===== src/rtl/fb_pkg.sv =====
// Shared frame-store geometry, buffer index type and default addresses.
package fb_pkg;

    localparam int unsigned FRAME_W         = 320;
    localparam int unsigned FRAME_H         = 240;
    localparam int unsigned BYTES_PER_PIXEL = 2;

    localparam int unsigned FRAME_PIXELS = FRAME_W * FRAME_H;
    localparam logic [31:0] FRAME_STRIDE = 32'(FRAME_PIXELS * BYTES_PER_PIXEL);
    localparam logic [31:0] BASE_ADDR    = 32'h1000_0000;

    // Counter must hold FRAME_PIXELS+1 so a long frame is distinguishable from an exact one.
    localparam int unsigned CNT_W = $clog2(FRAME_PIXELS + 2);

    typedef logic [1:0] buf_idx_t;

    localparam buf_idx_t RST_W_IDX = 2'd0;
    localparam buf_idx_t RST_P_IDX = 2'd1;
    localparam buf_idx_t RST_R_IDX = 2'd2;

endpackage


===== src/rtl/frame_pixel_counter.sv =====
// Saturating per-frame pixel counter with an exact-length match flag.
// count_ok looks at the count including a pixel arriving this cycle,
// so the pixel coincident with the frame boundary belongs to the closing frame.
module frame_pixel_counter #(
    parameter int unsigned FRAME_PIXELS = fb_pkg::FRAME_PIXELS,
    parameter int unsigned CNT_W        = fb_pkg::CNT_W
) (
    input  logic clk,
    input  logic rst,
    input  logic en,
    input  logic inc,
    input  logic clear,
    output logic count_ok
);

    localparam logic [CNT_W-1:0] CNT_SAT    = CNT_W'(FRAME_PIXELS + 1);
    localparam logic [CNT_W-1:0] CNT_TARGET = CNT_W'(FRAME_PIXELS);

    logic [CNT_W-1:0] count_q;
    logic [CNT_W-1:0] count_inc;

    // Count including the current pixel, held at the saturation value.
    always_comb begin
        count_inc = count_q;
        if (en && inc && (count_q != CNT_SAT)) begin
            count_inc = count_q + CNT_W'(1);
        end
    end

    assign count_ok = (count_inc == CNT_TARGET);

    // Clear on frame boundary, otherwise accumulate.
    always_ff @(posedge clk) begin
        if (rst) begin
            count_q <= '0;
        end else if (clear) begin
            count_q <= '0;
        end else begin
            count_q <= count_inc;
        end
    end

endmodule


===== src/rtl/frame_buffer_scheduler.sv =====
// Triple-buffer scheduler: writer, pending and reader buffer roles rotate so the
// reader always gets the newest complete frame and never a torn one.
module frame_buffer_scheduler #(
    parameter logic [31:0] BASE_ADDR    = fb_pkg::BASE_ADDR,
    parameter logic [31:0] FRAME_STRIDE = fb_pkg::FRAME_STRIDE,
    parameter int unsigned FRAME_PIXELS = fb_pkg::FRAME_PIXELS,
    parameter int unsigned CNT_W        = fb_pkg::CNT_W
) (
    input  logic        clk,
    input  logic        rst,
    input  logic        enable,
    input  logic        frame_done,
    input  logic        pixel_valid,
    input  logic        rd_frame_start,
    output logic [31:0] wr_base_addr,
    output logic [31:0] rd_base_addr,
    output logic [1:0]  wr_buf_idx,
    output logic [1:0]  rd_buf_idx,
    output logic        rd_valid,
    output logic [15:0] frames_ok,
    output logic [15:0] frames_dropped
);

    import fb_pkg::*;

    localparam logic [31:0] ADDR0 = BASE_ADDR;
    localparam logic [31:0] ADDR1 = BASE_ADDR + FRAME_STRIDE;
    localparam logic [31:0] ADDR2 = ADDR1 + FRAME_STRIDE;

    // Constant address select; index 3 never occurs.
    function automatic logic [31:0] addr_of(input buf_idx_t idx);
        case (idx)
            2'd0:    addr_of = ADDR0;
            2'd1:    addr_of = ADDR1;
            default: addr_of = ADDR2;
        endcase
    endfunction

    logic        fd_q;
    logic        fb_c;
    logic        rd_req_c;
    logic        count_ok_c;

    buf_idx_t    w_q, p_q, r_q;
    buf_idx_t    w_n, p_n, r_n;
    logic        pend_q, pend_n;
    logic        rd_valid_q, rd_valid_n;
    logic [15:0] ok_q, ok_n;
    logic [15:0] drop_q, drop_n;
    logic [31:0] wr_addr_q, wr_addr_n;
    logic [31:0] rd_addr_q, rd_addr_n;

    assign fb_c     = enable & frame_done & ~fd_q;
    assign rd_req_c = enable & rd_frame_start;

    frame_pixel_counter #(
        .FRAME_PIXELS (FRAME_PIXELS),
        .CNT_W        (CNT_W)
    ) u_pixel_counter (
        .clk      (clk),
        .rst      (rst),
        .en       (enable),
        .inc      (pixel_valid),
        .clear    (fb_c),
        .count_ok (count_ok_c)
    );

    // Frame-sync edge detector; samples regardless of enable.
    always_ff @(posedge clk) begin
        if (rst) begin
            fd_q <= 1'b0;
        end else begin
            fd_q <= frame_done;
        end
    end

    // Role rotation: writer commit first, then reader pickup of whatever is pending.
    always_comb begin
        w_n        = w_q;
        p_n        = p_q;
        r_n        = r_q;
        pend_n     = pend_q;
        rd_valid_n = rd_valid_q;
        ok_n       = ok_q;
        drop_n     = drop_q;

        if (fb_c && count_ok_c) begin
            w_n    = p_q;
            p_n    = w_q;
            pend_n = 1'b1;
            ok_n   = ok_q + 16'd1;
        end else if (fb_c) begin
            drop_n = drop_q + 16'd1;
        end

        if (rd_req_c && pend_n) begin
            r_n        = p_n;
            p_n        = r_q;
            pend_n     = 1'b0;
            rd_valid_n = 1'b1;
        end

        wr_addr_n = addr_of(w_n);
        rd_addr_n = addr_of(r_n);
    end

    // Scheduler state and registered outputs.
    always_ff @(posedge clk) begin
        if (rst) begin
            w_q        <= RST_W_IDX;
            p_q        <= RST_P_IDX;
            r_q        <= RST_R_IDX;
            pend_q     <= 1'b0;
            rd_valid_q <= 1'b0;
            ok_q       <= '0;
            drop_q     <= '0;
            wr_addr_q  <= ADDR0;
            rd_addr_q  <= ADDR2;
        end else begin
            w_q        <= w_n;
            p_q        <= p_n;
            r_q        <= r_n;
            pend_q     <= pend_n;
            rd_valid_q <= rd_valid_n;
            ok_q       <= ok_n;
            drop_q     <= drop_n;
            wr_addr_q  <= wr_addr_n;
            rd_addr_q  <= rd_addr_n;
        end
    end

    assign wr_buf_idx     = w_q;
    assign rd_buf_idx     = r_q;
    assign rd_valid       = rd_valid_q;
    assign frames_ok      = ok_q;
    assign frames_dropped = drop_q;
    assign wr_base_addr   = wr_addr_q;
    assign rd_base_addr   = rd_addr_q;

endmodule


===== config.mk =====
export PLATFORM = ihp-sg13g2
export DESIGN_NAME = frame_buffer_scheduler
export DESIGN_NICKNAME = d
export VERILOG_FILES = /design/src/rtl/fb_pkg.sv /design/src/rtl/frame_pixel_counter.sv /design/src/rtl/frame_buffer_scheduler.sv
export SDC_FILE = /design/constraint.sdc
export NUM_CORES = 1
export LEC_CHECK = 0
export BUFFER_PORTS_ARGS = -buffer_cell sg13g2_buf_2
export CORE_MARGIN = 17
export CORE_UTILIZATION = 55
export CTS_BUF_LIST = sg13g2_buf_8
export DETAILED_ROUTE_END_ITERATION = 8
export HOLD_SLACK_MARGIN = 0.03
export PLACE_DENSITY = 0.95
export SLEW_MARGIN = 10
export SYNTH_ARGS = -nofsm -noshare
export SYNTH_HDL_FRONTEND = slang
export SYNTH_SLANG_ARGS = --single-unit

===== constraint.sdc =====
create_clock -name clk -period 1.55 [get_ports clk]
set_input_delay 0.0775 -clock clk [delete_from_list [all_inputs] [get_ports clk]]
set_output_delay 0.0775 -clock clk [all_outputs]
set_load 0.02 [all_outputs]

======== After elaboration in Yosys (flattened, before gate mapping) ========
Index checks and enable logic that the tools add are counted.
W data, S select, Z words.
word-level totals
  input port bits ......................... 6
  register bits after elaboration ......... 122
  logic and storage cells ................. 40
cells by class
  bitwise operators ....................... 5
  eq/ne operators ......................... 4
  reduce and logical (&&, ||, !) cells .... 9
  $add $sub $neg .......................... 3
  muxes and demuxes ....................... 8
operators with widths
  operator                 number
  $pmux W19 S2             2
  $add A16 B1 Y16 const B  2
  $add A17 B1 Y17 const B  1
  $eq A17 B17 Y1 const B   1
  $mux W17                 1
  $ne A17 B17 Y1 const B   1
  $mux W2                  4
  $eq A2 B1 Y1 const B     2
  $logic_and A1 B1 Y1      4
  $logic_not A2 Y1         2
  $reduce_or A2 Y1         2
  $and A1 B1 Y1            3
  $not A1 Y1               2
  $reduce_and A2 Y1        1
  $mux W1                  1

======== Logic depth before layout (Yosys ltp) ========
Gate-level depths: netlist of run 1.
  depth in word-level cells ............... 10
  depth in mapped cells ................... 8

======== By module ========
From an unflattened synthesis of run 1, not the netlist that was laid out.
second synthesis, totals
  cell total of the unflattened synthesis .. 368
  area, all modules ....................... 5967.6 um^2
by module, submodules not included
  module                  times used  seq. area each (um^2)  cells an instance  area each (um^2)
  frame_buffer_scheduler  1           2204.5                 265                4260.2
  frame_pixel_counter     1           832.8                  103                1707.4

======== Worst setup path after synthesis of run 1 ========
Ideal clock, no wire load.
  kind .................................... register to register
  from .................................... register u_pixel_counter.count_q[1]
  to ...................................... register ok_q[14], in the netlist frames_ok[14]
  period minus slack after synthesis ...... 1434 ps
  arrival time ............................ 1313 ps
  data required time ...................... 1428 ps
  cell stages (with the launch flop) ...... 9
  path slack .............................. 116 ps
  buffers on the path ..................... 2
  cells stage by stage .................... dfrbpq_1 nand4_1 nor2_2 mux2_2 buf_8 or2_1 buf_8 nor3_1 mux2_1
between the ends
  cells in the longest elaborated chain, start to end .. 5
  elaborated cells on any way between the ends .. 6
  those cells by class .................... add/sub: 1; eq/ne: 2; mux: 1; reduce/logical: 2
RTL lines
  what                                                                     RTL line                       text
  start, declared                                                          frame_pixel_counter.sv:19      logic [CNT_W-1:0] count_q;
  start signal, assigned                                                   frame_pixel_counter.sv:39      count_q <= count_inc;
  parallel branches: the longest is 2 deep, another holds $add A17 B1 Y17  n/a
  $mux W17 *                                                               frame_pixel_counter.sv:25      if (en && inc && (count_q != CNT_SAT)) begin
  $eq A17 B17 Y1 *                                                         frame_pixel_counter.sv:30      assign count_ok = (count_inc == CNT_TARGET);
  $logic_and A1 B1 Y1 *                                                    frame_buffer_scheduler.sv:87   if (fb_c && count_ok_c) begin
  end signal, assigned                                                     frame_buffer_scheduler.sv:125  ok_q <= ok_n;
  end, declared                                                            frame_buffer_scheduler.sv:48   logic [15:0] ok_q, ok_n;
Mark *: on every way between the ends.
A chain may end at the register's enable or synchronous reset.

======== Final worst setup path of run 1 ========
Same ends and word-level chain as after synthesis.

==> results of run 1 <==
## power breakdown
group	switching, uW	internal [uW]	total, uW
Clock	439	799	1240
Sequential	4.36	2160	2170
Combinational	112	19.2	132
Total	556	2980	3540
## cells in the mapped netlist, types with 3 or more instances
library cell / instances / share of area, %
sg13g2_buf_1: 68 / 7.8
sg13g2_dfrbpq_1: 62 / 48
sg13g2_nor2_1: 47 / 5.4
sg13g2_xnor2_1: 22 / 5.1
sg13g2_a21oi_1: 20 / 2.9
sg13g2_nand2_1: 19 / 2.2
sg13g2_o21ai_1: 19 / 2.7
sg13g2_inv_1: 16 / 1.4
sg13g2_nand4_1: 15 / 2.6
sg13g2_nand3_1: 14 / 2.0
sg13g2_nor3_1: 14 / 2.0
sg13g2_nor4_1: 14 / 2.4
sg13g2_or3_1: 11 / 2.2
sg13g2_mux2_1: 10 / 2.9
sg13g2_xor2_1: 8 / 1.8
sg13g2_and2_1: 7 / 1.0
sg13g2_nor2b_1: 6 / 0.86
sg13g2_and3_1: 5 / 1.0
sg13g2_buf_2: 4 / 0.57
sg13g2_nand3b_1: 4 / 0.80
sg13g2_and4_1: 3 / 0.69
## what timing repair did
action                     4_1_cts  5_1_grt
setup endpoints to repair        3       26
pin swaps                        0        6
gates resized for setup          2       15
setup buffers                    0        7
hold buffers                     1        0
hold endpoints to repair         1        0
## worst reg2reg max path: stages, from the launching register on
cell	delay [ns]
sg13g2_dfrbpq_1	0.22
sg13g2_and4_2	0.22
sg13g2_a22oi_1	0.08
sg13g2_or3_2	0.24
sg13g2_or2_1	0.25
sg13g2_nor3_1	0.17
sg13g2_mux2_1	0.19
## kinds of logic after synthesis
kind of cell / synth area share [%]
AND/OR/NAND/NOR: 23.9
buffers and inverters: 11.0
flip-flops: 48.1
AO/OA/AOI/OAI: 6.67
XOR/XNOR: 6.90
multiplexers: 3.19
other: 0.230
## registers in the layout (all words and copies together), names as in the netlist
register	count
fd_q	1
frames_dropped	16
frames_ok	16
p_q	2
pend_q	1
rd_base_addr	3
rd_buf_idx	1
rd_valid	1
u_pixel_counter.count_q	17
wr_base_addr	3
wr_buf_idx	1
## cell type report
type / instances / area [um^2] / area share [%]
clock buffers: 17 / 401 / 5.16
clock inverters: 2 / 10.9 / 0.140
inverters: 16 / 87.1 / 1.12
multi-input cells: 248 / 2650 / 34.0
flip-flops and latches: 62 / 3040 / 39.1
tie cells: 112 / 813 / 10.5
repair buffers: 89 / 780 / 10.0
## per-stage QoR
step                utilization (%)  setup WS [ns]
floorplan                         -          0.116
global placement               66.2         0.0604
detailed placement             66.2        0.00335
CTS                            70.2       -0.00234
global route                   71.5       -0.00299
finish                         71.5         0.0685
## routing by layer
metal / vias to the layer above / routed length [um]
Metal5: - / 30
Metal4: 3 / 636
Metal3: 103 / 4660
Metal2: 1284 / 7200
Metal1: 1541 / -
## final timing paths
path | slack, ns | cells after the start | from | endpoint
worst max-delay path | 0.07 | 6 | u_pixel_counter.count_q[1] | frames_ok[14]
worst min-delay path | 0.13 | 3 | pixel_valid | u_pixel_counter.count_q[0]
worst max register to register | 0.07 | 6 | u_pixel_counter.count_q[1] | frames_ok[14]
worst min register to register | 0.33 | 2 | rd_valid | rd_valid
==> run summary, run 1 <==
### Logic synthesis
- share of synthesized area occupied by flip-flops and latches: 48.1%
- leading register cell type out of synthesis: sg13g2_dfrbpq_1
- synthesis warning total: 1
- unique cell type count in the Yosys netlist: 33
- count of state elements after synthesis: 62
- synthesized netlist cell count: 404
- area of the mapped netlist: 0.00631 mm^2
- syn_area_per_cell: 15.6 um^2

### Worst setup path
- CP Data Arrival Time: 1.59 ns
- endpoint kind of the worst setup timing path: flip-flop
- type of the worst setup path: flip-flop to flip-flop
- CP peak stage delay: 0.25 ns
- slowest cell on the critical path: sg13g2_or2_1
- worst-path cell chain: and4_2 -> a22oi_1 -> or3_2 -> or2_1 -> nor3_1 -> mux2_1
- nature of the critical path startpoint: flip-flop
- largest driver fanout on the critical path: 8
- number of buffers and inverters on the critical path: 0
- CP required: 1.66 ns
- cell type group with the largest total delay on the critical path: simple AND/OR/NAND/NOR gates

### Cells and area
- fraction of final layout cells sized beyond drive strength 1: 17.2%
- Inserted Diodes: 0
- final non-filler cell total: 546
- layout-stage area growth over the synthesis result: 23.2%
- filler cell count in the final layout: 486
- most common library cell in the layout ignoring fill and taps: sg13g2_tiehi
- post-route cell area: 0.00778 mm^2
- net total in the final layout: 552
- top library cells by usage in the layout, fill and taps aside: 64 x sg13g2_tiehi, 61 x sg13g2_dfrbpq_1, 61 x sg13g2_buf_2

### Clock network
- number of levels the H-tree was split into: 4
- CTS sink count: 62
- Bufs on Longest Clock Path: 2
- library cell used as clock root buffer: sg13g2_buf_8
- clock latency on the worst-skew pair: 0.22 ns
- total clock buffers created by CTS: 17
- clock slew at reported path FFs: 0.03 ns
- TritonCTS clock tree: built

### Global route
- wire length of the first global-routing pass: 18.6 mm
- maximum number of pins on one net before global-route repair: 17
- GRT overflow: 0
- initial antenna violation count: 0
- global-route usage over all layers: 8.40%
- Metal3 global-route usage: 11.2%
- GRT busiest layer: Metal2
- Metal4 Usage GRT: 0.327%
- GRT Metal2 Usage: 23.6%
- via count of the first global-routing pass: 2,862

### Detailed routing
- routed wirelength normalized by instance count: 23.0 um
- total wire length after detailed routing: 12.5 mm
- vias after detailed routing: 2,931
- residual antenna-violating net count after detailed routing: 0
- residual DRC count: 0
- Pre-antenna DRT Iters: 4
- DR vias/cell: 5.37
- number of DRC markers after the initial detailed-route iteration: 252

### Die
- number of tap instances: 0
- number of top-level pins: 107
- Initial Util: 58.0%
- overall die width: 141 um
- die footprint: 0.0199 mm^2
- floorplan row count: 27
- area of the core: 0.0109 mm^2
- overall die height: 141 um

### Timing
- final-layout worst hold slack: 0.134 ns
- Fmax achieved: 0.675 GHz
- slew margin rel.: 89.4%
- max-fanout violation count: 1
- total count of hold-check failures in the final report: 0
- number of failing setup endpoints in the final timing report: 0
- number of pins with negative max-slew slack in the final report: 0
- final period utilization: 95.6%
- Layout Skew: 0.00475 ns
- Worst Tran Pin Value: 0.266 ns
- post-route minimum period: 1.48 ns
- Final TNS setup: 0 ns

### Placement
- placed instance area: 0.00720 mm^2
- buffers added on ports: 56
- DPL Wire Length: 9.44 mm
- Final GP Congestion: 0.498
- dpl cells: 519

### Outcome
- violations in the final reports: fanout limit
- run status: complete, but fails checks

### Min path
- Hold Crit Class: input port to flip-flop

### Power
- VDD IR-drop max: 8.52 mV
- Final Power: 3540 uW
- Pleak: 0.237 uW
- power per cell area: 455 mW/mm^2

### Job
- maximum capacitance violations: 0

Power figures use the tool's default switching activity.
==> run 2, diff against run 1 <==
--- a/config.mk
+++ b/config.mk
@@ -8,2 +8,3 @@
 export BUFFER_PORTS_ARGS = -buffer_cell sg13g2_buf_2
+export CAP_MARGIN = 5
 export CORE_MARGIN = 17
==> constraint.sdc (replaced) <==
create_clock -name clk -period 1.55 [get_ports clk]
set_input_delay 0.31 -clock clk [delete_from_list [all_inputs] [get_ports clk]]
set_output_delay 0.31 -clock clk [all_outputs]
set_load 0.02 [all_outputs]
==> run 2 against run 1 <==
  * Via count rose by 6.7%
  * Fmax fell by 0.75%
  * The flow still finishes with violations (fanout limit)
  * Largest power group unchanged
  * Core utilization rose by 0.23 points
  * Highest routed layer is now Metal4
==> run summary, run 2 (same netlist as run 1, synthesis figures left out) <==
### Outcome
- run status: complete, but fails checks
- violations in the final reports: fanout limit

### Clock network
- clock slew at reported path FFs: 0.03 ns, about the same
- TritonCTS clock tree: built
- Bufs on Longest Clock Path: 2, unchanged
- library cell used as clock root buffer: sg13g2_buf_8
- number of levels the H-tree was split into: 4, unchanged
- CTS sink count: 62, unchanged
- clock latency on the worst-skew pair: 0.22 ns, about the same
- total clock buffers created by CTS: 17, unchanged

### Min path
- beginning of the worst hold path: frame_done
- Hold Crit Class: input port to flip-flop

### Detailed routing
- residual antenna-violating net count after detailed routing: 0, unchanged
- DR vias/cell: 5.64, +5.0%
- total wire length after detailed routing: 12.9 mm, +3.1%
- residual DRC count: 0, unchanged
- routed wirelength normalized by instance count: 23.3 um, +1.4%
- Pre-antenna DRT Iters: 5, +1
- vias after detailed routing: 3,128, +6.7%
- number of DRC markers after the initial detailed-route iteration: 256, +1.6%

### Power
- VDD IR-drop max: 4.17 mV, -51%
- Sequential Power Share: 61.2%, about the same
- power per cell area: 454 mW/mm^2, -0.23%
- clock share of power: 35.0%, about the same
- Internal Power: 2980 uW, about the same
- combinational share of power: 3.8%, about the same
- Pleak: 0.241 uW, +1.7%
- net switching component of the power: 558 uW, +0.37%
- net switching fraction of the power: 15.8%, +0.043 points

### Global route
- global-route usage over all layers: 8.51%, +0.11 points
- GRT overflow: 0, unchanged
- wire length of the first global-routing pass: 19.2 mm, +3.2%
- initial antenna violation count: 0, unchanged
- maximum number of pins on one net before global-route repair: 17, unchanged
- via count of the first global-routing pass: 2,993, +4.6%

### Timing
- Worst Tran Pin Value: 0.258 ns, -0.00818 ns
- Final TNS setup: 0 ns, unchanged
- Layout Skew: 0.00339 ns, -0.00135 ns
- total count of hold-check failures in the final report: 0, unchanged
- post-route minimum period: 1.49 ns, +0.0112 ns
- Fmax achieved: 0.670 GHz, -0.75%
- number of failing setup endpoints in the final timing report: 0, unchanged
- number of pins with negative max-slew slack in the final report: 0, unchanged
- max-fanout violation count: 1, unchanged
- slew margin rel.: 89.7%, +0.33 points
- final period utilization: 96.3%, +0.72 points
- final critical-path setup slack: 0.0573 ns, -0.0112 ns

### Die
- Initial Util: 58.0%, unchanged
- number of tap instances: 0, unchanged
- overall die width: 141 um, unchanged
- area of the core: 0.0109 mm^2, unchanged
- overall die height: 141 um, unchanged
- die footprint: 0.0199 mm^2, unchanged
- floorplan row count: 27, unchanged
- number of top-level pins: 107, unchanged

### Worst setup path
- startpoint of the lowest-slack register-to-register path: u_pixel_counter.count_q[1]
- endpoint kind of the worst setup timing path: flip-flop
- largest driver fanout on the critical path: 8, unchanged
- nature of the critical path startpoint: flip-flop
- type of the worst setup path: flip-flop to flip-flop
- CP required: 1.65 ns, about the same
- register-to-register setup slack: 0.06 ns, about the same
- Worst Setup SP: u_pixel_counter.count_q[1]
- CP Data Arrival Time: 1.60 ns, about the same

### Placement
- buffers added on ports: 56, unchanged
- Final GP Congestion: 0.498, about the same
- DPL Wire Length: 9.65 mm, +2.3%
- pre-CTS WS: -0.0808 ns, -0.0841 ns

### Cells and area
- top library cells by usage in the layout, fill and taps aside: 64 x sg13g2_tiehi, 63 x sg13g2_buf_2, 62 x sg13g2_dfrbpq_1
- max reg flops: 17, unchanged
- layout-stage area growth over the synthesis result: 23.6%
- net total in the final layout: 561, +1.6%
- fraction of final layout cells sized beyond drive strength 1: 16.4%, -0.82 points
- most common library cell in the layout ignoring fill and taps: sg13g2_tiehi
- Inserted Diodes: 0, unchanged
- top register by number of flip-flops: u_pixel_counter.count_q

### Job
- maximum capacitance violations: 0, unchanged

[run 2: layout make-up]
cell class / instances / area [um^2]
clock buffer: 17 / 401
clock inverter: 2 / 10.9
fill: 467 / 3070
inverter: 16 / 87.1
multi-input combinational: 248 / 2610
sequential: 62 / 3040
tie: 112 / 813
timing repair buffer: 98 / 847
[run 2: stage by stage]
stage	utilization (%)	area (um^2)	hold WS, ns	instances	power, uW
4_1_cts	71.1	7740	0.253	550	3540
3_5_place_dp	67.2	7310	0.305	531	2310
6_report	71.8	7800	0.256	555	3540
2_1_floorplan	-	7110	0.299	514	2310
3_3_place_gp	67.2	7310	0.290	531	2300
5_1_grt	71.8	7800	0.247	555	3640
[run 2: worst max-delay path, cell delays in order (launching register included)]
cell             delay (ns)
sg13g2_dfrbpq_1        0.23
sg13g2_nand4_1         0.17
sg13g2_nor2_2          0.12
sg13g2_mux2_2          0.24
sg13g2_buf_4           0.12
sg13g2_buf_1           0.15
sg13g2_nor3_2          0.17
sg13g2_xnor2_1         0.13
sg13g2_nor2_1          0.05
[run 2: what timing repair did]
item                       4_1_cts  5_1_grt
resized for setup                2        4
setup buffers                    0        5
setup endpoints to repair        1       14
hold buffers                     0        0
pin swaps                        0        5
[run 2: final timing paths]
check,end,depth (start not counted)
worst min-delay path,fd_q,2
worst max register to register,frames_ok[2],8
worst min register to register,rd_valid,2
worst max-delay path,frames_ok[2],8
[run 2: per-layer routing]
layer   global-route usage (%)  vias to the layer above  wire, um
Metal5                       0                        -         0
Metal1                       -                     1565         -
Metal4                   0.444                        0       727
Metal3                    11.2                      139      4750
Metal2                    24.0                     1424      7440
[run 2: power by group through the flow]
stage               Clock, uW  Sequential (uW)  Combinational, uW
global route             1330             2170                147
detailed placement          0             2190                121
finish                   1240             2170                133
floorplan                   0             2190                120
CTS                      1250             2170                121
global placement            0             2180                118
==> run 3, diff against run 2 <==
Settings changed: CORE_UTILIZATION 55 to 56.
Clock period 1.55 ns to 1.9 ns, I/O delays scaled along.
==> run 3 against run 2 <==
  * The flow still finishes with violations (fanout limit)
  * Fmax fell by 13%
  * Register-to-register slack improved by 0.13 ns
  * Final area fell by 2.7%
  * Clock skew rose by 0.0023 ns
  * Wire length fell by 5.0%
  * Combinational power fell by 20%
  * Total power fell by 19%
  * Die area fell by 1.4%
  * Critical path depth did not move
  * Flip-flop and latch count did not move
  * Non-clock buffer count fell by 20
  * Global-route usage rose by 0.24 points
  * Critical endpoint is now frames_dropped[1]
==> run summary, run 3 (same netlist as run 1, synthesis figures left out) <==
### Timing
- total count of hold-check failures in the final report: 0, unchanged
- number of pins with negative max-slew slack in the final report: 0, unchanged
- RSZ-0062 raised after global routing: no
- slew margin rel.: 87.8%, -1.9 points
- Fmax achieved: 0.584 GHz, -13%
- post-route minimum period: 1.71 ns, +0.220 ns
- Worst Tran Pin Value: 0.306 ns, +0.0476 ns
- final critical-path setup slack: 0.187 ns, +0.130 ns
- number of failing setup endpoints in the final timing report: 0, unchanged
- Layout Skew: 0.00567 ns, +0.00228 ns
- max-fanout violation count: 1, unchanged
- Final TNS setup: 0 ns, unchanged
- final period utilization: 90.1%, -6.2 points

### Placement
- pre-CTS WS: 0.0359 ns, +0.117 ns
- dpl cells: 516, -2.8%
- Final GP Congestion: 0.502, +0.82%
- DPL Wire Length: 9.66 mm, about the same
- buffers added on ports: 56, unchanged

### Global route
- GRT busiest layer: Metal2
- initial antenna violation count: 0, unchanged
- wire length of the first global-routing pass: 19.1 mm, -0.34%
- via count of the first global-routing pass: 2,873, -4.0%
- GRT Metal2 Usage: 25.1%, +1.1 points
- GRT overflow: 0, unchanged
- global-route usage over all layers: 8.75%, +0.24 points
- Metal3 global-route usage: 11.6%, +0.40 points
- maximum number of pins on one net before global-route repair: 17, unchanged
- Metal4 Usage GRT: 0%, -0.44 points

### Detailed routing
- vias after detailed routing: 2,938, -6.1%
- residual DRC count: 0, unchanged
- Pre-antenna DRT Iters: 4, -1
- DR vias/cell: 5.49, -2.6%
- number of DRC markers after the initial detailed-route iteration: 248, -3.1%
- residual antenna-violating net count after detailed routing: 0, unchanged
- total wire length after detailed routing: 12.3 mm, -5.0%
- routed wirelength normalized by instance count: 22.9 um, -1.4%

### Cells and area
- Inserted Diodes: 0, unchanged
- final non-filler cell total: 535, -3.6%
- net total in the final layout: 541, -3.6%
- fraction of final layout cells sized beyond drive strength 1: 15.0%, -1.4 points
- area used by sequential logic in the layout: 0.00304 mm^2, unchanged
- top register by number of flip-flops: u_pixel_counter.count_q
- post-route core utilization: 70.4%, -1.3 points
- most common library cell in the layout ignoring fill and taps: sg13g2_tiehi
- top library cells by usage in the layout, fill and taps aside: 64 x sg13g2_tiehi, 62 x sg13g2_dfrbpq_1, 59 x sg13g2_buf_2
- area occupied by multi-input gates: 0.00257 mm^2, -1.5%
- layout-stage area growth over the synthesis result: 20.2%
- max reg flops: 17, unchanged
- filler cell count in the final layout: 496, +6.2%

### Min path
- Hold Crit Class: flip-flop to flip-flop

### Worst setup path
- CP Data Arrival Time: 1.80 ns, +0.20 ns
- largest driver fanout on the critical path: 7, -1
- nature of the critical path startpoint: flip-flop
- endpoint kind of the worst setup timing path: flip-flop
- CP required: 1.99 ns, +0.34 ns
- type of the worst setup path: flip-flop to flip-flop

### Die
- overall die width: 140 um, -0.68%
- floorplan row count: 27, unchanged
- area of the core: 0.0108 mm^2, -0.90%
- overall die height: 140 um, -0.68%
- number of tap instances: 0, unchanged
- Initial Util: 58.6%, +0.53 points
- die footprint: 0.0196 mm^2, -1.4%
- number of top-level pins: 107, unchanged

### Power
- net switching fraction of the power: 15.6%, -0.15 points
- VDD IR-drop max: 4.30 mV, +3.0%
- Sequential Power Share: 61.4%, +0.2 points
- power per cell area: 380 mW/mm^2, -16%
- Pleak: 0.239 uW, -0.80%
- clock share of power: 34.9%, about the same
- combinational share of power: 3.7%, about the same
- net switching component of the power: 450 uW, -19%
- Internal Power: 2430 uW, -18%

### Clock network
- Bufs on Longest Clock Path: 2, unchanged
- number of levels the H-tree was split into: 4, unchanged
- CTS sink count: 62, unchanged
- post-CTS repair timing setup buffer count: 0, unchanged
- total of cells resized after clock tree synthesis: 0, -2
- clock latency on the worst-skew pair: 0.22 ns, about the same
- total clock buffers created by CTS: 17, unchanged
- hold_buf cts: 0, unchanged
- TritonCTS clock tree: built
- clock slew at reported path FFs: 0.03 ns, about the same
- library cell used as clock root buffer: sg13g2_buf_8

### Outcome
- run status: complete, but fails checks
- violations in the final reports: fanout limit

### Job
- maximum capacitance violations: 0, unchanged

## run 3: changes by cell type in the layout (fill, tap and decap cells not counted)
cell,delta
sg13g2_nor4_2,-3
sg13g2_buf_2,-4
sg13g2_buf_4,-3
sg13g2_nor3_1,+1
sg13g2_nor4_1,+3
sg13g2_nor3_2,-1
sg13g2_buf_1,-13
## run 3: area by class of cell
type	instances	area share, %
Multi-Input combinational cell	248	33.8
Tie cell	112	10.7
Sequential cell	62	40.0
Clock inverter	2	0.143
Timing Repair Buffer	78	8.87
Inverter	16	1.15
Clock buffer	17	5.28
## run 3: power groups by stage
stage          clock network, uW  registers (uW)  logic (uW)
6_report                    1010            1770         107
5_1_grt                     1090            1770         119
4_1_cts                     1030            1770        97.9
3_5_place_dp                   0            1780        97.8
3_3_place_gp                   0            1780        94.8
2_1_floorplan                  0            1780        98.3
## run 3: stage by stage
stage,power (uW),hold slack [ns],cell area (um^2)
global placement,1880,0.291,7180
finish,2880,0.299,7590
global route,2970,0.301,7590
CTS,2890,0.303,7590
floorplan,1880,0.299,7110
detailed placement,1880,0.297,7180
## run 3: layer usage
layer / up-vias / routed length (um)
Metal4: 6 / 547
Metal5: - / 60
Metal1: 1514 / -
Metal2: 1309 / 7100
Metal3: 109 / 4560
## run 3: path summary, 6_finish.rpt
path / start / endpoint / slack (ns) / cells past startpoint
worst max-delay path: u_pixel_counter.count_q[3] / frames_dropped[1] / 0.19 / 8
worst min-delay path: rd_valid / rd_valid / 0.30 / 2
worst max register to register: u_pixel_counter.count_q[3] / frames_dropped[1] / 0.19 / 8
worst min register to register: rd_valid / rd_valid / 0.30 / 2
## run 3: critical path, cell delays in order (launching register included)
cell             delay [ns]
sg13g2_dfrbpq_1        0.24
sg13g2_nand3_1         0.22
sg13g2_nor2_2          0.14
sg13g2_mux2_2          0.16
sg13g2_buf_1           0.16
sg13g2_or2_1           0.19
sg13g2_buf_1           0.19
sg13g2_nand4_1         0.17
sg13g2_a21oi_1         0.11
